[config.mk]
export PLATFORM = ihp-sg13g2
export DESIGN_NAME = ptp_pps_gen
export DESIGN_NICKNAME = d
export VERILOG_FILES = /design/src/rtl/ptp_pps_gen.sv
export SDC_FILE = /design/constraint.sdc
export NUM_CORES = 1
export LEC_CHECK = 0
export BUFFER_PORTS_ARGS = -buffer_cell sg13g2_buf_2
export CORE_MARGIN = 35
export CORE_UTILIZATION = 60
export CTS_CLUSTER_SIZE = 5
export DETAILED_ROUTE_END_ITERATION = 8
export GPL_TIMING_DRIVEN = 0
export HOLD_SLACK_MARGIN = 0.08
export MAX_ROUTING_LAYER = Metal4
export PLACE_DENSITY = 0.85
export SLEW_MARGIN = 10
export SYNTH_ARGS = -nofsm -noshare
export SYNTH_HDL_FRONTEND = slang
export SYNTH_SLANG_ARGS = --single-unit
[constraint.sdc]
create_clock -name rtc_clk -period 5 [get_ports rtc_clk]
set_clock_uncertainty 0.15 [all_clocks]
set_input_delay 1 -clock rtc_clk [delete_from_list [all_inputs] [get_ports rtc_clk]]
set_output_delay 1 -clock rtc_clk [all_outputs]
set_load 0.01 [all_outputs]
[src/rtl/ptp_pps_gen.sv]
// ptp_pps_gen
//   Consumer of the RTC time {sec[79:32], ns[31:0]}. Produces a PPS pulse
//   aligned to each seconds rollover (programmable, clamped width) and a
//   one-shot target-time trigger with arm / fire / missed / cancel.
//
//   Optional feature macro: PTP_PPS_TRIG_TS_EN
//     defined     -> trig_ts_o captures rtc_std_i on the fire edge
//     not defined -> trig_ts_o tied to zero, no capture register
//
//   Single clock domain (rtc_clk), synchronous active-high reset (rtc_rst).

module ptp_pps_gen #(
  parameter logic [31:0] PPS_MAX_W = 32'd500_000_000,
  parameter logic [31:0] NS_MAX    = 32'd999_999_999
) (
  input  logic        rtc_clk,
  input  logic        rtc_rst,
  input  logic [79:0] rtc_std_i,
  input  logic        pps_en_i,
  input  logic [31:0] pps_width_i,
  input  logic [47:0] trig_sc_i,
  input  logic [31:0] trig_ns_i,
  input  logic        trig_arm_i,
  input  logic        trig_cancel_i,
  output logic        pps_o,
  output logic        trig_o,
  output logic        trig_armed_o,
  output logic        trig_missed_o,
  output logic [79:0] trig_ts_o
);

  typedef enum logic [0:0] {
    TRIG_IDLE  = 1'b0,
    TRIG_ARMED = 1'b1
  } trig_state_t;

  // ------------------------------------------------------------------
  // Time split
  // ------------------------------------------------------------------
  logic [47:0] sec_now;
  logic [31:0] ns_now;

  assign sec_now = rtc_std_i[79:32];
  assign ns_now  = rtc_std_i[31:0];

  // ------------------------------------------------------------------
  // Rollover detection
  // ------------------------------------------------------------------
  logic [47:0] sec_d1_reg;
  logic [47:0] sec_d1_inc;
  logic        roll;
  logic        sec_jump;

  // A rollover is exactly +1 second (modulo 2^48). Any other change of
  // the seconds field (offset step, clear, backward step) is a jump.
  assign sec_d1_inc = sec_d1_reg + 48'd1;
  assign roll       = (sec_now == sec_d1_inc);
  assign sec_jump   = (sec_now != sec_d1_reg) && !roll;

  // Delayed copy of the seconds field, reloaded every cycle.
  always_ff @(posedge rtc_clk) begin
    if (rtc_rst) begin
      sec_d1_reg <= 48'd0;
    end else begin
      sec_d1_reg <= sec_now;
    end
  end

  // ------------------------------------------------------------------
  // PPS generator
  // ------------------------------------------------------------------
  logic [31:0] pps_w;
  logic        pps_reg;
  logic        pps_next;

  // Width clamp: requests beyond PPS_MAX_W are limited to PPS_MAX_W.
  assign pps_w = (pps_width_i > PPS_MAX_W) ? PPS_MAX_W : pps_width_i;

  // Rise on an enabled rollover (also restarts the width while high);
  // otherwise stay high only while enabled, no jump, and ns below width.
  // With w = 0 the first sample after the rise already satisfies
  // ns >= w, so the pulse is exactly one cycle long.
  always_comb begin
    pps_next = 1'b0;
    if (roll && pps_en_i) begin
      pps_next = 1'b1;
    end else if (pps_reg) begin
      if (!pps_en_i) begin
        pps_next = 1'b0;
      end else if (sec_jump) begin
        pps_next = 1'b0;
      end else if (ns_now >= pps_w) begin
        pps_next = 1'b0;
      end else begin
        pps_next = 1'b1;
      end
    end
  end

  // PPS output register.
  always_ff @(posedge rtc_clk) begin
    if (rtc_rst) begin
      pps_reg <= 1'b0;
    end else begin
      pps_reg <= pps_next;
    end
  end

  assign pps_o = pps_reg;

  // ------------------------------------------------------------------
  // Trigger FSM
  // ------------------------------------------------------------------
  trig_state_t state_reg;
  trig_state_t state_next;
  logic [79:0] target_reg;
  logic [79:0] target_next;
  logic [79:0] arm_target;
  logic        arm_illegal;
  logic        arm_past;
  logic        fire_cond;
  logic        fire_next;
  logic        missed_next;
  logic        trig_reg;
  logic        missed_reg;

  assign arm_target  = {trig_sc_i, trig_ns_i};
  assign arm_illegal = (trig_ns_i > NS_MAX);
  // A target equal to the current time is already too late to fire.
  assign arm_past    = (arm_target <= rtc_std_i);
  assign fire_cond   = (state_reg == TRIG_ARMED) && (rtc_std_i >= target_reg);

  // Next-state logic. Cancel wins over everything. Otherwise a pending
  // fire is taken first, and a same-cycle arm is then evaluated against
  // the post-fire state. An illegal arm only reports missed and leaves an
  // existing armed target untouched.
  always_comb begin
    state_next  = state_reg;
    target_next = target_reg;
    fire_next   = 1'b0;
    missed_next = 1'b0;
    if (trig_cancel_i) begin
      state_next = TRIG_IDLE;
    end else begin
      if (fire_cond) begin
        fire_next  = 1'b1;
        state_next = TRIG_IDLE;
      end
      if (trig_arm_i) begin
        if (arm_illegal) begin
          missed_next = 1'b1;
        end else if (arm_past) begin
          missed_next = 1'b1;
          state_next  = TRIG_IDLE;
        end else begin
          target_next = arm_target;
          state_next  = TRIG_ARMED;
        end
      end
    end
  end

  // State, target and pulse registers.
  always_ff @(posedge rtc_clk) begin
    if (rtc_rst) begin
      state_reg  <= TRIG_IDLE;
      target_reg <= 80'd0;
      trig_reg   <= 1'b0;
      missed_reg <= 1'b0;
    end else begin
      state_reg  <= state_next;
      target_reg <= target_next;
      trig_reg   <= fire_next;
      missed_reg <= missed_next;
    end
  end

  assign trig_o        = trig_reg;
  assign trig_missed_o = missed_reg;
  assign trig_armed_o  = (state_reg == TRIG_ARMED);

  // ------------------------------------------------------------------
  // Optional fire timestamp
  // ------------------------------------------------------------------
`ifdef PTP_PPS_TRIG_TS_EN
  logic [79:0] ts_reg;

  // Capture the time at which the fire condition was seen; hold it.
  always_ff @(posedge rtc_clk) begin
    if (rtc_rst) begin
      ts_reg <= 80'd0;
    end else if (fire_next) begin
      ts_reg <= rtc_std_i;
    end
  end

  assign trig_ts_o = ts_reg;
`else
  assign trig_ts_o = 80'h0;
`endif

endmodule

[ihp-sg13g2_excerpts/config.mk]
# Some lines of ihp-sg13g2/config.mk
# The design's config.mk overrides what is set with ?=.
export DONT_USE_CELLS += \
sg13g2_lgcp_1 \
sg13g2_sighold \
sg13g2_slgcp_1 \
sg13g2_dfrbp_2
export IO_PLACER_V ?= Metal2
export IO_PLACER_H ?= Metal3
export CORE_MARGIN ?= 17.5
export PLACE_DENSITY ?= 0.65
export MIN_ROUTING_LAYER    ?= Metal2
export MAX_ROUTING_LAYER    ?= Metal5
[ihp-sg13g2_excerpts/tech.lef]
# Some lines of ihp-sg13g2/lef/sg13g2_tech.lef
LAYER Metal2
  TYPE ROUTING ;
  DIRECTION VERTICAL ;
  PITCH 0.48 ;
  WIDTH 0.20 ;
END Metal2
LAYER Metal3
  TYPE ROUTING ;
  DIRECTION HORIZONTAL ;
  PITCH 0.42 ;
  WIDTH 0.20 ;
END Metal3
LAYER Metal4
  TYPE ROUTING ;
  DIRECTION VERTICAL ;
  PITCH 0.48 ;
  WIDTH 0.20 ;
END Metal4
LAYER Metal5
  TYPE ROUTING ;
  DIRECTION HORIZONTAL ;
  PITCH 0.42 ;
  WIDTH 0.20 ;
END Metal5
# Some lines of ihp-sg13g2/lef/sg13g2_stdcell.lef
SITE CoreSite
  CLASS CORE ;
  SIZE 0.48 BY 3.78 ;
END CoreSite
[ihp-sg13g2_excerpts/setRC.tcl]
# Some lines of ihp-sg13g2/setRC.tcl
# kohm/um and pF/um, for estimates until the routed wires are extracted.
set_layer_rc -layer Metal2 -resistance 2.53519E-03 -capacitance 1.69121E-04
set_layer_rc -layer Metal3 -resistance 1.54329E-03 -capacitance 1.82832E-04
set_layer_rc -layer Metal4 -resistance 6.31424E-04 -capacitance 1.66454E-04
set_layer_rc -layer Metal5 -resistance 6.84051E-04 -capacitance 8.57431E-05
set_wire_rc -signal -resistance 2.07259E-03 -capacitance 1.73072E-04
set_wire_rc -clock -resistance 2.48603E-03 -capacitance 1.44812E-04
[ihp-sg13g2_excerpts/cells.lib]
/* Excerpt of the cell library that the flow read, with its values unchanged. It holds, for a
   selection of cell families, the type with the most instances after synthesis of run 1. Some cells
   of the worst setup path after layout of run 1 are included. Delay tables are given for some arcs
   of that path. Where several tables fit an arc's edges, the slowest sets its delay; tables that
   set no delay on this path are left out. The other tables are samples, cut to their first index
   points. Other cells, attributes and tables are omitted. */
/* ihp-sg13g2/lib/sg13g2_stdcell_typ_1p20V_25C.lib */
library (sg13g2_stdcell_typ_1p20V_25C) {
  delay_model : table_lookup;
  capacitive_load_unit (1,pf);
  leakage_power_unit : "1pW";
  time_unit : "1ns";
  voltage_unit : "1V";
  nom_temperature : 25;
  nom_voltage : 1.2;
  operating_conditions (sg13g2_stdcell_typ_1p20V_25C) {
    process : 1;
    temperature : 25;
    voltage : 1.2;
  }
  power_lut_template (POWER_7x7ds1) {
    variable_1 : input_transition_time;
    variable_2 : total_output_net_capacitance;
  }
  lu_table_template (TIMING_DELAY_7x7ds1) {
    variable_1 : input_net_transition;
    variable_2 : total_output_net_capacitance;
  }
  cell (sg13g2_buf_1) {
    area : 7.2576;
    cell_leakage_power : 110.317;
    pin (X) {
      direction : "output";
      function : "A";
    }
    pin (A) {
      direction : "input";
      capacitance : 0.00226339;
    }
  }
  cell (sg13g2_mux2_1) {
    area : 18.144;
    pin (X) {
      direction : "output";
      function : "(!S*A0)+(S*A1)";
      timing () {
        related_pin : "S";
        timing_sense : negative_unate;
        timing_type : combinational;
        when : "(A0 * !A1)";
        cell_fall (TIMING_DELAY_7x7ds1) {
          index_1 ("0.0186, 0.0966, 0.174, 0.3294, 0.6408, 1.263, 2.5074");
          index_2 ("0.001, 0.0234, 0.039, 0.0648, 0.108, 0.18, 0.3");
          values ( \
            "0.138607, 0.204684, 0.240811, 0.299048, 0.395457, 0.555442, 0.821987", \
            "0.171992, 0.237997, 0.274246, 0.332492, 0.428918, 0.58914, 0.855724", \
            "0.193266, 0.259153, 0.295551, 0.353757, 0.450214, 0.610351, 0.876965", \
            "0.223782, 0.289763, 0.326061, 0.384371, 0.480781, 0.640974, 0.90745", \
            "0.268417, 0.334422, 0.370815, 0.429111, 0.525507, 0.685743, 0.952196", \
            "0.330238, 0.396961, 0.433315, 0.491585, 0.588106, 0.748273, 1.01484", \
            "0.412935, 0.481315, 0.517845, 0.576458, 0.672935, 0.833431, 1.0999" \
          );
        }
      }
    }
    pin (A0) {
      direction : "input";
      capacitance : 0.00278055;
    }
    pin (A1) {
      direction : "input";
      capacitance : 0.00288461;
    }
    pin (S) {
      direction : "input";
      capacitance : 0.00505031;
    }
  }
  cell (sg13g2_nand2b_1) {
    area : 9.072;
    cell_leakage_power : 128.618;
    pin (Y) {
      direction : "output";
      function : "!(!A_N*B)";
    }
    pin (A_N) {
      direction : "input";
      capacitance : 0.00224218;
    }
    pin (B) {
      direction : "input";
      capacitance : 0.00302537;
    }
  }
  cell (sg13g2_nand3b_1) {
    area : 12.7008;
    pin (Y) {
      direction : "output";
      function : "!(!A_N*B*C)";
      timing () {
        related_pin : "B";
        timing_sense : negative_unate;
        timing_type : combinational;
        cell_rise (TIMING_DELAY_7x7ds1) {
          index_1 ("0.0186, 0.0966, 0.174, 0.3294, 0.6408, 1.263, 2.5074");
          index_2 ("0.001, 0.0234, 0.039, 0.0648, 0.108, 0.18, 0.3");
          values ( \
            "0.0291764, 0.0932452, 0.136665, 0.2082, 0.327877, 0.527546, 0.859472", \
            "0.0570372, 0.136611, 0.18119, 0.253037, 0.37277, 0.5721, 0.904621", \
            "0.0722879, 0.171515, 0.220624, 0.294848, 0.414928, 0.614086, 0.946228", \
            "0.0925, 0.226642, 0.287743, 0.373425, 0.500811, 0.702557, 1.0348", \
            "0.117382, 0.306837, 0.388956, 0.500336, 0.652941, 0.873202, 1.2139", \
            "0.144117, 0.41038, 0.527797, 0.677264, 0.881073, 1.15463, 1.54008", \
            "0.166797, 0.536431, 0.704787, 0.923853, 1.20581, 1.57587, 2.06706" \
          );
        }
      }
    }
    pin (A_N) {
      direction : "input";
      capacitance : 0.00222256;
    }
    pin (B) {
      direction : "input";
      capacitance : 0.00297309;
    }
    pin (C) {
      direction : "input";
      capacitance : 0.00298984;
    }
  }
  cell (sg13g2_nor2b_1) {
    area : 9.072;
    cell_leakage_power : 130.258;
    pin (Y) {
      direction : "output";
      function : "!(A+!B_N)";
      internal_power () {
        related_pin : "B_N";
        rise_power (POWER_7x7ds1) {
          index_1 ("0.0186, 0.0966");
          index_2 ("0.001, 0.0234, 0.039");
          values ( \
            "0.00436584, 0.0045332, 0.00452125", \
            "0.00426615, 0.00448037, 0.00457411" \
          );
        }
      }
    }
    pin (A) {
      direction : "input";
      capacitance : 0.00292348;
    }
    pin (B_N) {
      direction : "input";
      capacitance : 0.00226593;
    }
  }
  cell (sg13g2_xnor2_1) {
    area : 14.5152;
    pin (Y) {
      direction : "output";
      function : "!(A^B)";
      timing () {
        related_pin : "B";
        timing_sense : positive_unate;
        timing_type : combinational;
        when : "A";
        cell_rise (TIMING_DELAY_7x7ds1) {
          index_1 ("0.0186, 0.0966, 0.174, 0.3294, 0.6408, 1.263, 2.5074");
          index_2 ("0.001, 0.0234, 0.039, 0.0648, 0.108, 0.18, 0.3");
          values ( \
            "0.0680719, 0.134896, 0.177704, 0.248856, 0.36832, 0.567506, 0.899342", \
            "0.100331, 0.168662, 0.211868, 0.283028, 0.402285, 0.601294, 0.933372", \
            "0.121679, 0.190904, 0.234317, 0.305513, 0.424818, 0.623668, 0.955764", \
            "0.151833, 0.223555, 0.266759, 0.337825, 0.457747, 0.656362, 0.988317", \
            "0.193827, 0.272249, 0.315637, 0.386263, 0.505466, 0.704191, 1.03646", \
            "0.248798, 0.339586, 0.384086, 0.45566, 0.573466, 0.77121, 1.1025", \
            "0.320612, 0.432492, 0.480335, 0.552726, 0.672576, 0.87284, 1.20327" \
          );
        }
      }
    }
    pin (A) {
      direction : "input";
      capacitance : 0.00562179;
    }
    pin (B) {
      direction : "input";
      capacitance : 0.00508831;
    }
  }
}
; ---- The excerpt's cells in the synthesized netlist of run 1
[synth_cell_usage]
columns = lib_cell, n, total_area_um2
row1 = buf_1, 221, 1603.9
row2 = nor2b_1, 193, 1750.9
row3 = nand2b_1, 147, 1333.6
row4 = mux2_1, 82, 1487.8
row5 = xnor2_1, 77, 1117.7
row6 = nand3b_1, 14, 177.8
row7 = other types (29), 1078, 15840.5
row8 = all cells, 1812, 23312.2

; ---- Cell delays on the worst setup path of the routed design of run 1
; Extracted parasitics: loads include the wires, and delays are computed at the effective capacitance, not at the whole load.
[layout_launch]
path_kind = input to register
port_arrival_ns = 1.0000
[layout_arcs]
columns = lib_cell, arc, edges, input_wire_delay_ns, input_transition_ns, fanout, output_load_pF, cell_delay_ns
row1 = buf_2, A to X, rise to rise, 0.0002, 0.0003, 2, 0.0097, 0.0606
row2 = buf_1, A to X, rise to rise, 0.0001, 0.0300, 8, 0.0512, 0.1969
row3 = xnor2_1, B to Y, rise to rise, 0.0005, 0.2129, 1, 0.0052, 0.1423
row4 = nand4_1, A to Y, rise to fall, 0.0000, 0.1012, 2, 0.0113, 0.1701
row5 = nor4_1, D to Y, fall to rise, 0.0002, 0.1600, 1, 0.0047, 0.1575
row6 = nand3b_1, C to Y, rise to fall, 0.0000, 0.1538, 2, 0.0409, 0.3506
row7 = nor4_2, D to Y, fall to rise, 0.0026, 0.3550, 2, 0.0100, 0.1966
row8 = nor4_1, C to Y, rise to fall, 0.0001, 0.1804, 1, 0.0073, 0.1022
row9 = o21ai_1, B1 to Y, fall to rise, 0.0001, 0.0695, 1, 0.0163, 0.1034
row10 = nand3_1, C to Y, rise to fall, 0.0004, 0.1916, 3, 0.0176, 0.2157
row11 = nand3b_1, B to Y, fall to rise, 0.0004, 0.1744, 1, 0.0110, 0.1165
row12 = buf_8, A to X, rise to rise, 0.0002, 0.0875, 7, 0.1019, 0.1275
row13 = buf_8, A to X, rise to rise, 0.0037, 0.0644, 3, 0.0284, 0.0887
row14 = buf_1, A to X, rise to rise, 0.0001, 0.0289, 8, 0.0747, 0.2610
row15 = buf_8, A to X, rise to rise, 0.0002, 0.3077, 3, 0.0237, 0.1586
row16 = buf_1, A to X, rise to rise, 0.0001, 0.0383, 8, 0.0583, 0.2210
row17 = mux2_1, S to X, rise to fall, 0.0002, 0.2416, 1, 0.0045, 0.2168
row18 = nor2b_2, B_N to Y, fall to fall, 0.0000, 0.0388, 1, 0.0040, 0.0835
[layout_capture]
t_arrival_ns = 3.9789
required_time_ns = 5.0842
path_slack_ns = 1.1054

==> results of run 1 <==
per-stage QoR:
step	utilization [%]	worst slack, ns	cells	hold WS, ns	cell area [sq um]
6_report	72.1	1.11	2192	0.147	27400
5_1_grt	72.1	0.866	2192	0.154	27400
4_1_cts	72.1	1.09	2192	0.144	27400
3_5_place_dp	68.1	0.754	2139	0.132	25800
3_3_place_gp	67.3	1.43	2098	0.127	25500
2_1_floorplan	-	2.08	2022	0.113	24800
routing by layer:
metal	vias up	GRT usage (%)
Metal4	0	0.928
Metal1	6633	-
Metal3	615	17.6
Metal5	-	-
Metal2	5976	27.8
cells by family (layout without fill, tap and decap cells):
| group | Yosys count | after routing | synth area share, % |
|---|---|---|---|
| and+or+nand+nor | 810 | 810 | 32.5 |
| buffers and inverters | 377 | 547 | 12.7 |
| AOI/OAI and AO/OA | 268 | 268 | 11.7 |
| xor gates and xnor gates | 140 | 140 | 8.72 |
| DFF | 132 | 132 | 27.7 |
| muxes | 83 | 83 | 6.55 |
| other | 2 | 212 | 0.0623 |
synthesized netlist by cell type, drive strengths merged:
library cell | n | area (sq um)
buf | 278 | 2420
nor2b | 204 | 1890
nand2b | 147 | 1330
dfrbpq | 132 | 6470
o21ai | 120 | 1090
inv | 99 | 539
nand2 | 94 | 682
mux2 | 82 | 1490
xnor2 | 77 | 1120
nor2 | 72 | 523
a21oi | 71 | 644
xor2 | 63 | 914
nand4 | 55 | 599
nor4 | 55 | 653
nand3 | 52 | 472
nor3 | 47 | 434
a221oi | 37 | 537
a22oi | 27 | 293
and2 | 20 | 181
and4 | 15 | 218
nand3b | 14 | 178
a21o | 13 | 165
or2 | 10 | 90.7
and3 | 9 | 114
or3 | 9 | 114
or4 | 7 | 102
mux4 | 1 | 38.1
tiehi | 1 | 7.26
tielo | 1 | 7.26
critical path, stage by stage:
cell      delay [ns]
buf_2           0.06
buf_1           0.20
xnor2_1         0.14
nand4_1         0.17
nor4_1          0.16
nand3b_1        0.35
nor4_2          0.20
nor4_1          0.10
o21ai_1         0.10
nand3_1         0.22
nand3b_1        0.12
buf_8           0.13
buf_8           0.09
buf_1           0.26
buf_8           0.16
buf_1           0.22
mux2_1          0.22
nor2b_2         0.08
path summary, 6_finish.rpt:
kind	from	end	slack, ns
setup / recovery	rtc_std_i[54]	target_reg[29]$_SDFFE_PP0P_	1.11
hold reg to reg	target_reg[30]$_SDFFE_PP0P_	target_reg[30]$_SDFFE_PP0P_	0.15
hold / removal	target_reg[30]$_SDFFE_PP0P_	target_reg[30]$_SDFFE_PP0P_	0.15
setup reg to reg	sec_d1_reg[2]$_SDFF_PP0_	pps_o$_SDFF_PP0_	2.30
power breakdown:
part	switching, uW	internal [uW]	total (uW)
clock	410	950	1360
sequential	11.7	1460	1470
combinational	282	203	485
total	704	2610	3320
layout make-up:
type | instances | area, sq um
Multi-Input combinational cell | 1301 | 13900
Clock buffer | 49 | 1500
Fill cell | 1880 | 10600
Sequential cell | 132 | 6470
Clock inverter | 4 | 21.8
Buffer | 278 | 2420
Inverter | 99 | 539
Tie cell | 212 | 1540
Timing Repair Buffer | 117 | 987
cell usage in the layout, fill, tap and decap left out, types with 72 or more instances in the layout:
| cell type | n |
|---|---|
| buf_1 | 262 |
| buf_2 | 106 |
| dfrbpq_1 | 132 |
| inv_1 | 103 |
| mux2_1 | 82 |
| nand2_1 | 94 |
| nand2b_1 | 147 |
| nor2_1 | 72 |
| nor2b_1 | 193 |
| o21ai_1 | 120 |
| tiehi | 132 |
| tielo | 80 |
| xnor2_1 | 77 |
==> impl_table.tex, run 1 <==
\begin{tabular}{lr}
\hline
Metric & Value \\
\hline
\multicolumn{2}{l}{\textbf{Run status}} \\
\quad Status & complete, but fails checks \\
\quad Violated checks & fanout limit \\
\multicolumn{2}{l}{\textbf{Drt}} \\
\quad Metal3 routed wirelength & 27,400 microns \\
\quad Final antenna-violating net count & 0 \\
\quad DRC errors left & 0 \\
\quad Vias/cell & 6.03 \\
\quad Uppermost layer routed & Metal4 \\
\quad First-pass DRT Iterations & 5 \\
\quad Total length of routed Metal4 wires & 4390 microns \\
\quad Total number of vias & 13,200 \\
\quad Detailed-route wire length & 63,900 microns \\
\quad Routed wire length per instance & 29.1 microns \\
\quad Starting DRC count in detailed routing & 979 \\
\quad Wire length the detailed router placed on Metal2 & 32,100 microns \\
\multicolumn{2}{l}{\textbf{GRT}} \\
\quad Grt ovf & 0 \\
\quad Vias in the first global route & 12,800 \\
\quad Global router's overall resource usage & 15.6\% \\
\quad Pin count of the biggest net entering global routing & 17 \\
\quad First-pass GRT wire length & 94,000 microns \\
\quad Initial antenna violation count & 0 \\
\multicolumn{2}{l}{\textbf{Clocking}} \\
\quad Clock edge transition at the registers on the reported setup and hold paths & 0.03 ns \\
\quad Htree depth & 5 \\
\quad Number of buffers added by the clock tree synthesis step & 49 \\
\quad Cts repair resizes & 0 \\
\quad Clk Tree Root Cell & buf\_8 \\
\quad Clock tree from TritonCTS & done \\
\quad Worst-Skew Late Latency & 0.37 ns \\
\quad Buffer levels on the longest clock path & 3 \\
\quad Number of setup buffers added after CTS & 0 \\
\quad Clock sink count & 132 \\
\quad Number of hold-repair buffers added at the cts stage & 0 \\
\multicolumn{2}{l}{\textbf{Synthesis}} \\
\quad Syn\_area\_per\_cell & 12.9 sq um \\
\quad Sequential share of the synthesized area & 27.7\% \\
\quad Synth warn & 1 \\
\quad Unique cell type count in the Yosys netlist & 35 \\
\quad Post-synthesis cell count & 1,812 \\
\quad Total standard cell area after synthesis & 23,300 sq um \\
\quad Register bit count reported by yosys & 132 \\
\multicolumn{2}{l}{\textbf{Floorplanning}} \\
\quad Horizontal die dimension & 267 microns \\
\quad Chip height & 267 microns \\
\quad Std-Cell Rows & 51 \\
\quad TAP cells & 0 \\
\quad Initial cell density of the core & 61.4\% \\
\quad Die Area & 71,400 sq um \\
\quad Top-level I/O count & 281 \\
\quad Core region area & 37,900 sq um \\
\multicolumn{2}{l}{\textbf{Timing}} \\
\quad Aggregate negative setup slack & 0 ns \\
\quad Fin crit share & 77.9\% \\
\quad Max-slew headroom & 80.8\% \\
\quad Pins Over Slew Limit & 0 \\
\quad Unrepaired setup endpoints after global routing & false \\
\quad Final Hold Vio Count & 0 \\
\quad Finish-stage setup viols & 0 \\
\quad Max frequency & 0.257 GHz \\
\quad Tightest Pin Transition & 0.482 ns \\
\quad Number of max-fanout violations in the final report & 1 \\
\quad Crit path time final & 3.89 ns \\
\multicolumn{2}{l}{\textbf{Critical path}} \\
\quad Crit start category & input port \\
\quad CP endpoint kind & flip-flop \\
\quad CP Class & input port to flip-flop \\
\quad Worst Path Arrival & 3.98 ns \\
\quad Maximum fanout along the worst path & 8 \\
\quad R2R cell count & 15 \\
\quad Required time of the worst setup path & 5.08 ns \\
\multicolumn{2}{l}{\textbf{Power and ir drop}} \\
\quad Power density normalized to cell area & 121 nW/um\^{}2 \\
\quad Total chip power & 3320 uW \\
\quad Leakage power summed over all cells & 0.813 uW \\
\quad Peak supply drop & 2.29 mV \\
\multicolumn{2}{l}{\textbf{Flow run}} \\
\quad Maxcap violations & 0 \\
\multicolumn{2}{l}{\textbf{Placement}} \\
\quad HPWL after DPL & 53,900 microns \\
\quad Final Wtd Congestion & 0.737 \\
\quad Buffers on Ports & 76 \\
\multicolumn{2}{l}{\textbf{Cells and area}} \\
\quad Antenna cell count & 0 \\
\quad Largest register FFs & 80 \\
\quad Number of nets in the layout & 2,387 \\
\quad P\&R area growth vs syn & 17.3\% \\
\quad Fraction of final layout cells with drive strength greater than 1 & 9.08\% \\
\multicolumn{2}{l}{\textbf{Min path}} \\
\quad Number of instances on the worst hold path & 1 \\
\quad Class of the tightest hold or removal check & flip-flop to flip-flop \\
\hline
\end{tabular}
(Power assumes the default switching activity.)
==> run 2: changes to the inputs <==
Settings changed: ABC_AREA set to 1, CORE_UTILIZATION 60 to 56, PLACE_DENSITY 0.85 to 0.83.
Clock period 5 ns to 4 ns, I/O delays scaled along.
==> impl_table.tex, run 2 <==
\begin{tabular}{lr}
\hline
Metric & Value \\
\hline
\multicolumn{2}{l}{\textbf{Timing}} \\
\quad Number of max-fanout violations in the final report & 1 (unchanged) \\
\quad Pins Over Slew Limit & 0 (unchanged) \\
\quad Tightest Pin Transition & 0.326 ns (-0.156 ns) \\
\quad Unrepaired setup endpoints after global routing & true \\
\quad Finish-stage setup viols & 0 (unchanged) \\
\quad Least setup slack across all paths after layout & 0.113 ns (-0.992 ns) \\
\quad Fin crit share & 97.2\% \\
\quad Final Hold Vio Count & 0 (unchanged) \\
\quad Crit path time final & 3.89 ns \\
\quad Max frequency & 0.257 GHz \\
\quad Max-slew headroom & 87.0\% (+6.2 points) \\
\multicolumn{2}{l}{\textbf{Drt}} \\
\quad Detailed-route wire length & 56,300 microns (-12\%) \\
\quad Metal3 routed wirelength & 23,300 microns (-15\%) \\
\quad Total number of vias & 12,300 (-6.9\%) \\
\quad Wire length the detailed router placed on Metal2 & 29,200 microns (-9.1\%) \\
\quad DRC errors left & 0 (unchanged) \\
\quad Uppermost layer routed & Metal4 \\
\quad Final antenna-violating net count & 0 (unchanged) \\
\quad Vias/cell & 5.72 (-5.1\%) \\
\quad Total length of routed Metal4 wires & 3770 microns (-14\%) \\
\quad Routed wire length per instance & 26.1 microns (-10\%) \\
\quad First-pass DRT Iterations & 5 (unchanged) \\
\quad Starting DRC count in detailed routing & 896 (-8.5\%) \\
\multicolumn{2}{l}{\textbf{Floorplanning}} \\
\quad Initial cell density of the core & 57.2\% (-4.2 points) \\
\quad Chip height & 255 microns (-4.5\%) \\
\quad Die Area & 65,100 sq um (-8.8\%) \\
\quad Top-level I/O count & 281 (unchanged) \\
\quad Core region area & 33,500 sq um (-12\%) \\
\quad Horizontal die dimension & 255 microns (-4.5\%) \\
\quad Std-Cell Rows & 48 (-5.9\%) \\
\quad TAP cells & 0 (unchanged) \\
\multicolumn{2}{l}{\textbf{Clocking}} \\
\quad Worst-Skew Late Latency & 0.38 ns (about the same) \\
\quad Clock edge transition at the registers on the reported setup and hold paths & 0.03 ns (about the same) \\
\quad Clk Tree Root Cell & buf\_8 \\
\quad Clock tree from TritonCTS & done \\
\quad Htree depth & 5 (unchanged) \\
\quad Number of buffers added by the clock tree synthesis step & 49 (unchanged) \\
\quad Clock sink count & 132 (unchanged) \\
\quad Buffer levels on the longest clock path & 3 (unchanged) \\
\multicolumn{2}{l}{\textbf{Synthesis}} \\
\quad Top flip-flop cell by instance count after synthesis & dfrbpq\_1 \\
\quad Total standard cell area after synthesis & 19,200 sq um (-18\%) \\
\quad Sequential share of the synthesized area & 33.7\% (+6.0 points) \\
\quad Synth warn & 1 (unchanged) \\
\quad Register bit count reported by yosys & 132 (unchanged) \\
\quad Yosys top cell by area & dfrbpq\_1 \\
\quad Syn\_area\_per\_cell & 11.7 sq um (-8.8\%) \\
\quad Leading cell types by count after synthesis & 309 x inv\_1, 175 x o21ai\_1, 155 x nor2\_1 \\
\quad Most area-consuming cells after synthesis & dfrbpq\_1 34\%, inv\_1 8.8\%, o21ai\_1 8.3\% \\
\quad Unique cell type count in the Yosys netlist & 32 (-8.6\%) \\
\quad Most common cell in the netlist & inv\_1 \\
\quad Dominant combinational cell family by area after synthesis & simple AND/OR/NAND/NOR gates \\
\quad Post-synthesis compound-gate area fraction & 20.4\% (+8.7 points) \\
\quad Post-synthesis cell count & 1,635 (-9.8\%) \\
\quad Mux share of post-synthesis cell area & 0\% (-6.5 points) \\
\quad Fraction of the mapped netlist area in simple logic gates & 26.9\% (-5.7 points) \\
\quad Share of the synthesized area in the top cell type & 33.7\% (+6.0 points) \\
\quad XOR/XNOR Fraction of Synth Area & 5.45\% (-3.3 points) \\
\multicolumn{2}{l}{\textbf{Cells and area}} \\
\quad Most common cell after layout, fill and taps aside & inv\_1 \\
\quad Commonest non-fill, non-tap cells in the layout & 313 x inv\_1, 196 x buf\_2, 182 x buf\_1, 175 x o21ai\_1, 155 x nor2\_1 \\
\quad Fill cells & 1,715 (-8.8\%) \\
\quad Largest register FFs & 80 (unchanged) \\
\quad Antenna cell count & 0 (unchanged) \\
\quad Area used by multi-input combinational logic & 10,100 sq um (-27\%) \\
\quad Final Util & 72.9\% (+0.85 points) \\
\quad Register area & 6470 sq um (about the same) \\
\quad P\&R area growth vs syn & 27.5\% \\
\quad Fraction of final layout cells with drive strength greater than 1 & 12.6\% (+3.5 points) \\
\quad Number of nets in the layout & 2,347 (-1.7\%) \\
\multicolumn{2}{l}{\textbf{GRT}} \\
\quad Initial antenna violation count & 0 (unchanged) \\
\quad Pin count of the biggest net entering global routing & 17 (unchanged) \\
\quad Grt ovf & 0 (unchanged) \\
\quad Global router's overall resource usage & 15.0\% (-0.56 points) \\
\quad First-pass GRT wire length & 81,900 microns (-13\%) \\
\quad Vias in the first global route & 11,800 (-7.7\%) \\
\multicolumn{2}{l}{\textbf{Run status}} \\
\quad Status & complete, but fails checks \\
\quad Violated checks & fanout limit \\
\multicolumn{2}{l}{\textbf{Critical path}} \\
\quad CP endpoint kind & flip-flop \\
\quad Required time of the worst setup path & 4.09 ns (-0.99 ns) \\
\quad Crit start category & flip-flop \\
\quad CP Class & flip-flop to flip-flop \\
\quad Critical path startpoint & sec\_d1\_reg[1]\$\_SDFF\_PP0\_ \\
\quad Maximum fanout along the worst path & 4 (-4) \\
\quad Worst R2R Start & sec\_d1\_reg[1]\$\_SDFF\_PP0\_ \\
\quad Worst Path Arrival & 3.98 ns (about the same) \\
\multicolumn{2}{l}{\textbf{Power and ir drop}} \\
\quad Leakage power summed over all cells & 0.684 uW (-16\%) \\
\quad Power density normalized to cell area & 165 nW/um\^{}2 (+36\%) \\
\quad Internal power consumption & 3210 uW (+23\%) \\
\quad Net switching component of the power & 828 uW (+18\%) \\
\quad Clock network power share & 41.9\% (+0.9 points) \\
\quad Comb pwr share & 12.0\% (-2.6 points) \\
\quad Switching part of the total & 20.5\% (-0.69 points) \\
\quad Sequential fraction of design power & 46.1\% (+1.7 points) \\
\quad Peak supply drop & 7.50 mV (+230\%) \\
\multicolumn{2}{l}{\textbf{Placement}} \\
\quad HPWL after DPL & 47,700 microns (-12\%) \\
\quad Place WS & -0.00949 ns (-0.764 ns) \\
\quad Buffers on Ports & 190 (+150\%) \\
\quad Final Wtd Congestion & 0.700 (-5.0\%) \\
\multicolumn{2}{l}{\textbf{Min path}} \\
\quad Class of the tightest hold or removal check & flip-flop to flip-flop \\
\quad Worst Hold Launch & target\_reg[31]\$\_SDFFE\_PP0P\_ \\
\multicolumn{2}{l}{\textbf{Flow run}} \\
\quad Maxcap violations & 0 (unchanged) \\
\hline
\end{tabular}
run 2: cell types whose count changed after synthesis, moves of 67 or more:
cell	change
inv_1	+210
mux2_1	-82
nand2b_1	-119
a21oi_1	+67
nor2_1	+83
buf_1	-97
nor2b_1	-171
run 2: cell families (layout without fill, tap and decap cells):
| kind of cell | count (synthesis) | in the layout |
|---|---|---|
| simple gates | 590 | 590 |
| buf+inv | 433 | 740 |
| compound gates | 406 | 406 |
| flops | 132 | 132 |
| xor+xnor | 72 | 72 |
| other cells | 2 | 212 |
run 2: area by class of cell:
class	instances	area share, %
plain buffers	124	3.68
clock buffers	49	6.15
clock inverters	4	0.0890
inverters	309	6.88
multi-input cells	1068	41.5
flip-flops and latches	132	26.5
tie cells	212	6.29
repair buffers	254	8.99
run 2: critical path, cell delays in order, from the launching register on:
cell      delay, ns
dfrbpq_2       0.21
nand2_2        0.07
nor3_2         0.11
nand4_1        0.12
buf_2          0.11
nor3_2         0.12
nand4_1        0.20
nor3_2         0.15
nand4_1        0.12
buf_2          0.11
nor3_2         0.11
nand4_1        0.14
buf_2          0.12
nor3_2         0.09
nand4_1        0.21
nor3_2         0.19
nand4_1        0.15
buf_2          0.12
nor3_2         0.13
nand4_1        0.18
nor3_2         0.19
buf_2          0.13
nand3b_1       0.08
nand2_1        0.04
nand3_1        0.10
nor3_2         0.11
nand3_1        0.12
a21oi_2        0.07
run 2: through the flow:
stage          area [sq um]  instances  total power, uW  hold slack (ns)  setup TNS [ns]
6_report              24500       2152             4030            0.143               0
5_1_grt               24500       2152             4160            0.163          -0.163
4_1_cts               24200       2121             4020            0.147               0
3_5_place_dp          22700       2068             2330            0.139         -0.0181
3_3_place_gp          22400       2035             2310            0.133               0
2_1_floorplan         20700       1845             2160            0.120               0
run 2: path summary, 6_finish.rpt:
check / endpoint / slack (ns) / cells after the start
setup reg to reg: pps_o$_SDFF_PP0_ / 0.11 / 27
setup / recovery: pps_o$_SDFF_PP0_ / 0.11 / 27
hold / removal: target_reg[31]$_SDFFE_PP0P_ / 0.14 / 2
hold reg to reg: target_reg[31]$_SDFFE_PP0P_ / 0.14 / 2
run 2: power by group through the flow:
stage	clock (uW)	sequential (uW)	combinational, uW
5_1_grt	1760	1860	536
6_report	1690	1860	484
4_1_cts	1700	1860	461
2_1_floorplan	0	1860	291
3_3_place_gp	0	1870	437
3_5_place_dp	0	1870	457
run 2: metal layers:
layer	track usage, %	vias to the layer above
Metal3	16.5	559
Metal1	-	6274
Metal2	27.7	5485
Metal4	0.575	0
Metal5	-	-
run 2: what timing repair did:
item	4_1_cts	5_1_grt
hold buffers	0	0
setup buffers	0	31
endpoints found under the setup margin	0	1
gates resized for setup	0	7
==> run 3: changes to the inputs <==
Clock period 4 ns to 3.9 ns, I/O delays scaled along.
==> impl_table.tex, run 3 (synthesis results as in run 2) <==
\begin{tabular}{lr}
\hline
Metric & Value \\
\hline
\multicolumn{2}{l}{\textbf{Run status}} \\
\quad Violated checks & fanout limit \\
\quad Status & complete, but fails checks \\
\multicolumn{2}{l}{\textbf{Critical path}} \\
\quad CP endpoint kind & flip-flop \\
\quad Master of the slowest instance on the critical path & nand4\_1 \\
\quad Cell family with the largest share of critical-path delay & simple AND/OR/NAND/NOR gates \\
\quad CP Buf/Inv Count & 3 (-2) \\
\quad Maximum fanout along the worst path & 4 (unchanged) \\
\quad Most frequent cell on the critical path & nor3\_2 \\
\quad Worst Path Arrival & 3.91 ns (-0.07 ns) \\
\quad Required time of the worst setup path & 3.99 ns (-0.10 ns) \\
\quad Crit start category & flip-flop \\
\quad CP Class & flip-flop to flip-flop \\
\quad Slowest cell delay on critical path & 0.23 ns (+0.02 ns) \\
\multicolumn{2}{l}{\textbf{Drt}} \\
\quad First-pass DRT Iterations & 5 (unchanged) \\
\quad Starting DRC count in detailed routing & 931 (+3.9\%) \\
\quad Detailed-route wire length & 56,500 microns (+0.35\%) \\
\quad DRC errors left & 0 (unchanged) \\
\quad Routed wire length per instance & 26.1 microns (about the same) \\
\quad Final antenna-violating net count & 0 (unchanged) \\
\quad Total number of vias & 12,300 (+0.11\%) \\
\quad Vias/cell & 5.71 (-0.21\%) \\
\multicolumn{2}{l}{\textbf{Timing}} \\
\quad Worst hold-check slack & 0.143 ns (-0.0000470 ns) \\
\quad Finish-stage setup viols & 0 (unchanged) \\
\quad Final Hold Vio Count & 0 (unchanged) \\
\quad Fin crit share & 97.9\% (+0.74 points) \\
\quad Tightest Pin Transition & 0.348 ns (+0.0213 ns) \\
\quad Crit path time final & 3.82 ns (-0.0683 ns) \\
\quad Max frequency & 0.262 GHz (+1.8\%) \\
\quad Least setup slack across all paths after layout & 0.0817 ns (-0.0317 ns) \\
\quad Max-slew headroom & 86.1\% (-0.85 points) \\
\quad Number of max-fanout violations in the final report & 1 (unchanged) \\
\quad Pins Over Slew Limit & 0 (unchanged) \\
\quad Unrepaired setup endpoints after global routing & true \\
\multicolumn{2}{l}{\textbf{Floorplanning}} \\
\quad Chip height & 255 microns (unchanged) \\
\quad Std-Cell Rows & 48 (unchanged) \\
\quad Core region area & 33,500 sq um (unchanged) \\
\quad Horizontal die dimension & 255 microns (unchanged) \\
\quad TAP cells & 0 (unchanged) \\
\quad Top-level I/O count & 281 (unchanged) \\
\quad Initial cell density of the core & 57.2\% (unchanged) \\
\quad Die Area & 65,100 sq um (unchanged) \\
\multicolumn{2}{l}{\textbf{Power and ir drop}} \\
\quad Peak supply drop & 7.62 mV (+1.6\%) \\
\quad Leakage power summed over all cells & 0.681 uW (-0.34\%) \\
\quad Power density normalized to cell area & 169 nW/um\^{}2 (+2.3\%) \\
\multicolumn{2}{l}{\textbf{Cells and area}} \\
\quad Number of nets in the layout & 2,354 (+0.30\%) \\
\quad Commonest non-fill, non-tap cells in the layout & 313 x inv\_1, 195 x buf\_2, 190 x buf\_1, 175 x o21ai\_1, 155 x nor2\_1 \\
\quad Largest register FFs & 80 (unchanged) \\
\quad P\&R area growth vs syn & 27.8\% \\
\quad Most common cell after layout, fill and taps aside & inv\_1 \\
\quad Fraction of final layout cells with drive strength greater than 1 & 12.6\% (-0.041 points) \\
\quad Antenna cell count & 0 (unchanged) \\
\quad Fill cells & 1,714 (-0.058\%) \\
\multicolumn{2}{l}{\textbf{Placement}} \\
\quad Place WS & -0.0895 ns (-0.0800 ns) \\
\quad Buffers on Ports & 190 (unchanged) \\
\quad HPWL after DPL & 47,700 microns (unchanged) \\
\quad Final Wtd Congestion & 0.700 (unchanged) \\
\multicolumn{2}{l}{\textbf{GRT}} \\
\quad First-pass GRT wire length & 82,100 microns (+0.18\%) \\
\quad Vias in the first global route & 11,900 (+0.23\%) \\
\quad Grt ovf & 0 (unchanged) \\
\quad Initial antenna violation count & 0 (unchanged) \\
\quad Global router's overall resource usage & 15.1\% (+0.024 points) \\
\quad Pin count of the biggest net entering global routing & 17 (unchanged) \\
\multicolumn{2}{l}{\textbf{Clocking}} \\
\quad Clk Tree Root Cell & buf\_8 \\
\quad Worst-Skew Late Latency & 0.38 ns (about the same) \\
\quad Clock sink count & 132 (unchanged) \\
\quad Clock edge transition at the registers on the reported setup and hold paths & 0.03 ns (about the same) \\
\quad Buffer levels on the longest clock path & 3 (unchanged) \\
\quad Number of buffers added by the clock tree synthesis step & 49 (unchanged) \\
\quad Clock tree from TritonCTS & done \\
\quad Htree depth & 5 (unchanged) \\
\multicolumn{2}{l}{\textbf{Flow run}} \\
\quad Maxcap violations & 0 (unchanged) \\
\multicolumn{2}{l}{\textbf{Min path}} \\
\quad Class of the tightest hold or removal check & flip-flop to flip-flop \\
\hline
\end{tabular}
run 3: cell count changes in the layout (fill, tap and decap cells not counted):
cell,delta
dfrbpq_2,+1
dfrbpq_1,-1
buf_2,-1
buf_1,+8
run 3: routing by layer:
metal   GRT usage [%]  wire length, microns  vias up  share of wire, %
Metal5              -                     0        -                 0
Metal4          0.575                  3720        0               6.6
Metal3           16.5                 23400      565                41
Metal2           27.7                 29400     5479                52
Metal1              -                     -     6288                 -
run 3: final cells by class:
type / count / area (sq um) / area share (%)
clock inverters: 4 / 21.8 / 0.0888
inverters: 309 / 1680 / 6.86
repair buffers: 261 / 2250 / 9.17
tie cells: 212 / 1540 / 6.28
clock buffers: 49 / 1500 / 6.14
multi-input cells: 1068 / 10100 / 41.4
plain buffers: 124 / 900 / 3.67
flip-flops and latches: 132 / 6470 / 26.4
run 3: path summary, 6_finish.rpt:
path              depth (start not counted)  slack (ns)                           to                        start
hold reg to reg                           2        0.14  target_reg[31]$_SDFFE_PP0P_  target_reg[31]$_SDFFE_PP0P_
hold / removal                            2        0.14  target_reg[31]$_SDFFE_PP0P_  target_reg[31]$_SDFFE_PP0P_
setup reg to reg                         25        0.08             pps_o$_SDFF_PP0_     sec_d1_reg[0]$_SDFF_PP0_
setup / recovery                         25        0.08             pps_o$_SDFF_PP0_     sec_d1_reg[0]$_SDFF_PP0_
run 3: worst register-to-register path, stage by stage (launching register included):
cell and delay [ns]:
dfrbpq_2 0.20, nand2_2 0.07, nor3_2 0.11, nand4_1 0.11
buf_2 0.11, nor3_2 0.12, nand4_1 0.21, nor3_2 0.15
nand4_1 0.12, buf_2 0.11, nor3_2 0.11, nand4_1 0.18
nor3_2 0.15, nand4_1 0.23, nor3_2 0.18, nand4_1 0.18
nor3_2 0.16, nand4_1 0.18, nor3_2 0.19, buf_2 0.13
nand3b_1 0.08, nand2_1 0.04, nand3_1 0.10, nor3_2 0.11
nand3_1 0.12, a21oi_2 0.07
run 3: power breakdown:
part	internal [uW]	total [uW]	switching, uW
Combinational	188	498	310
Clock	1220	1730	516
Sequential	1880	1910	23.4
run 3: what timing repair did:
| action | CTS | global route |
|---|---|---|
| hold endpoints to repair | 0 | 0 |
| gates resized for setup | 0 | 9 |
| hold buffers | 0 | 0 |
| setup buffers | 4 | 34 |
| setup endpoints to repair | 1 | 14 |
| pin swaps | 3 | 27 |
run 3: stage by stage:
step	power (uW)	area, sq um	setup TNS [ns]	utilization, %	cells
after detailed placement	2390	22700	-1.75	67.6	2068
after floorplan	2210	20700	0	-	1845
after global routing	4260	24500	-0.179	73.1	2159
final	4140	24500	0	73.1	2159
after global placement	2370	22400	0	66.9	2035
after CTS	4120	24200	0	72.2	2125
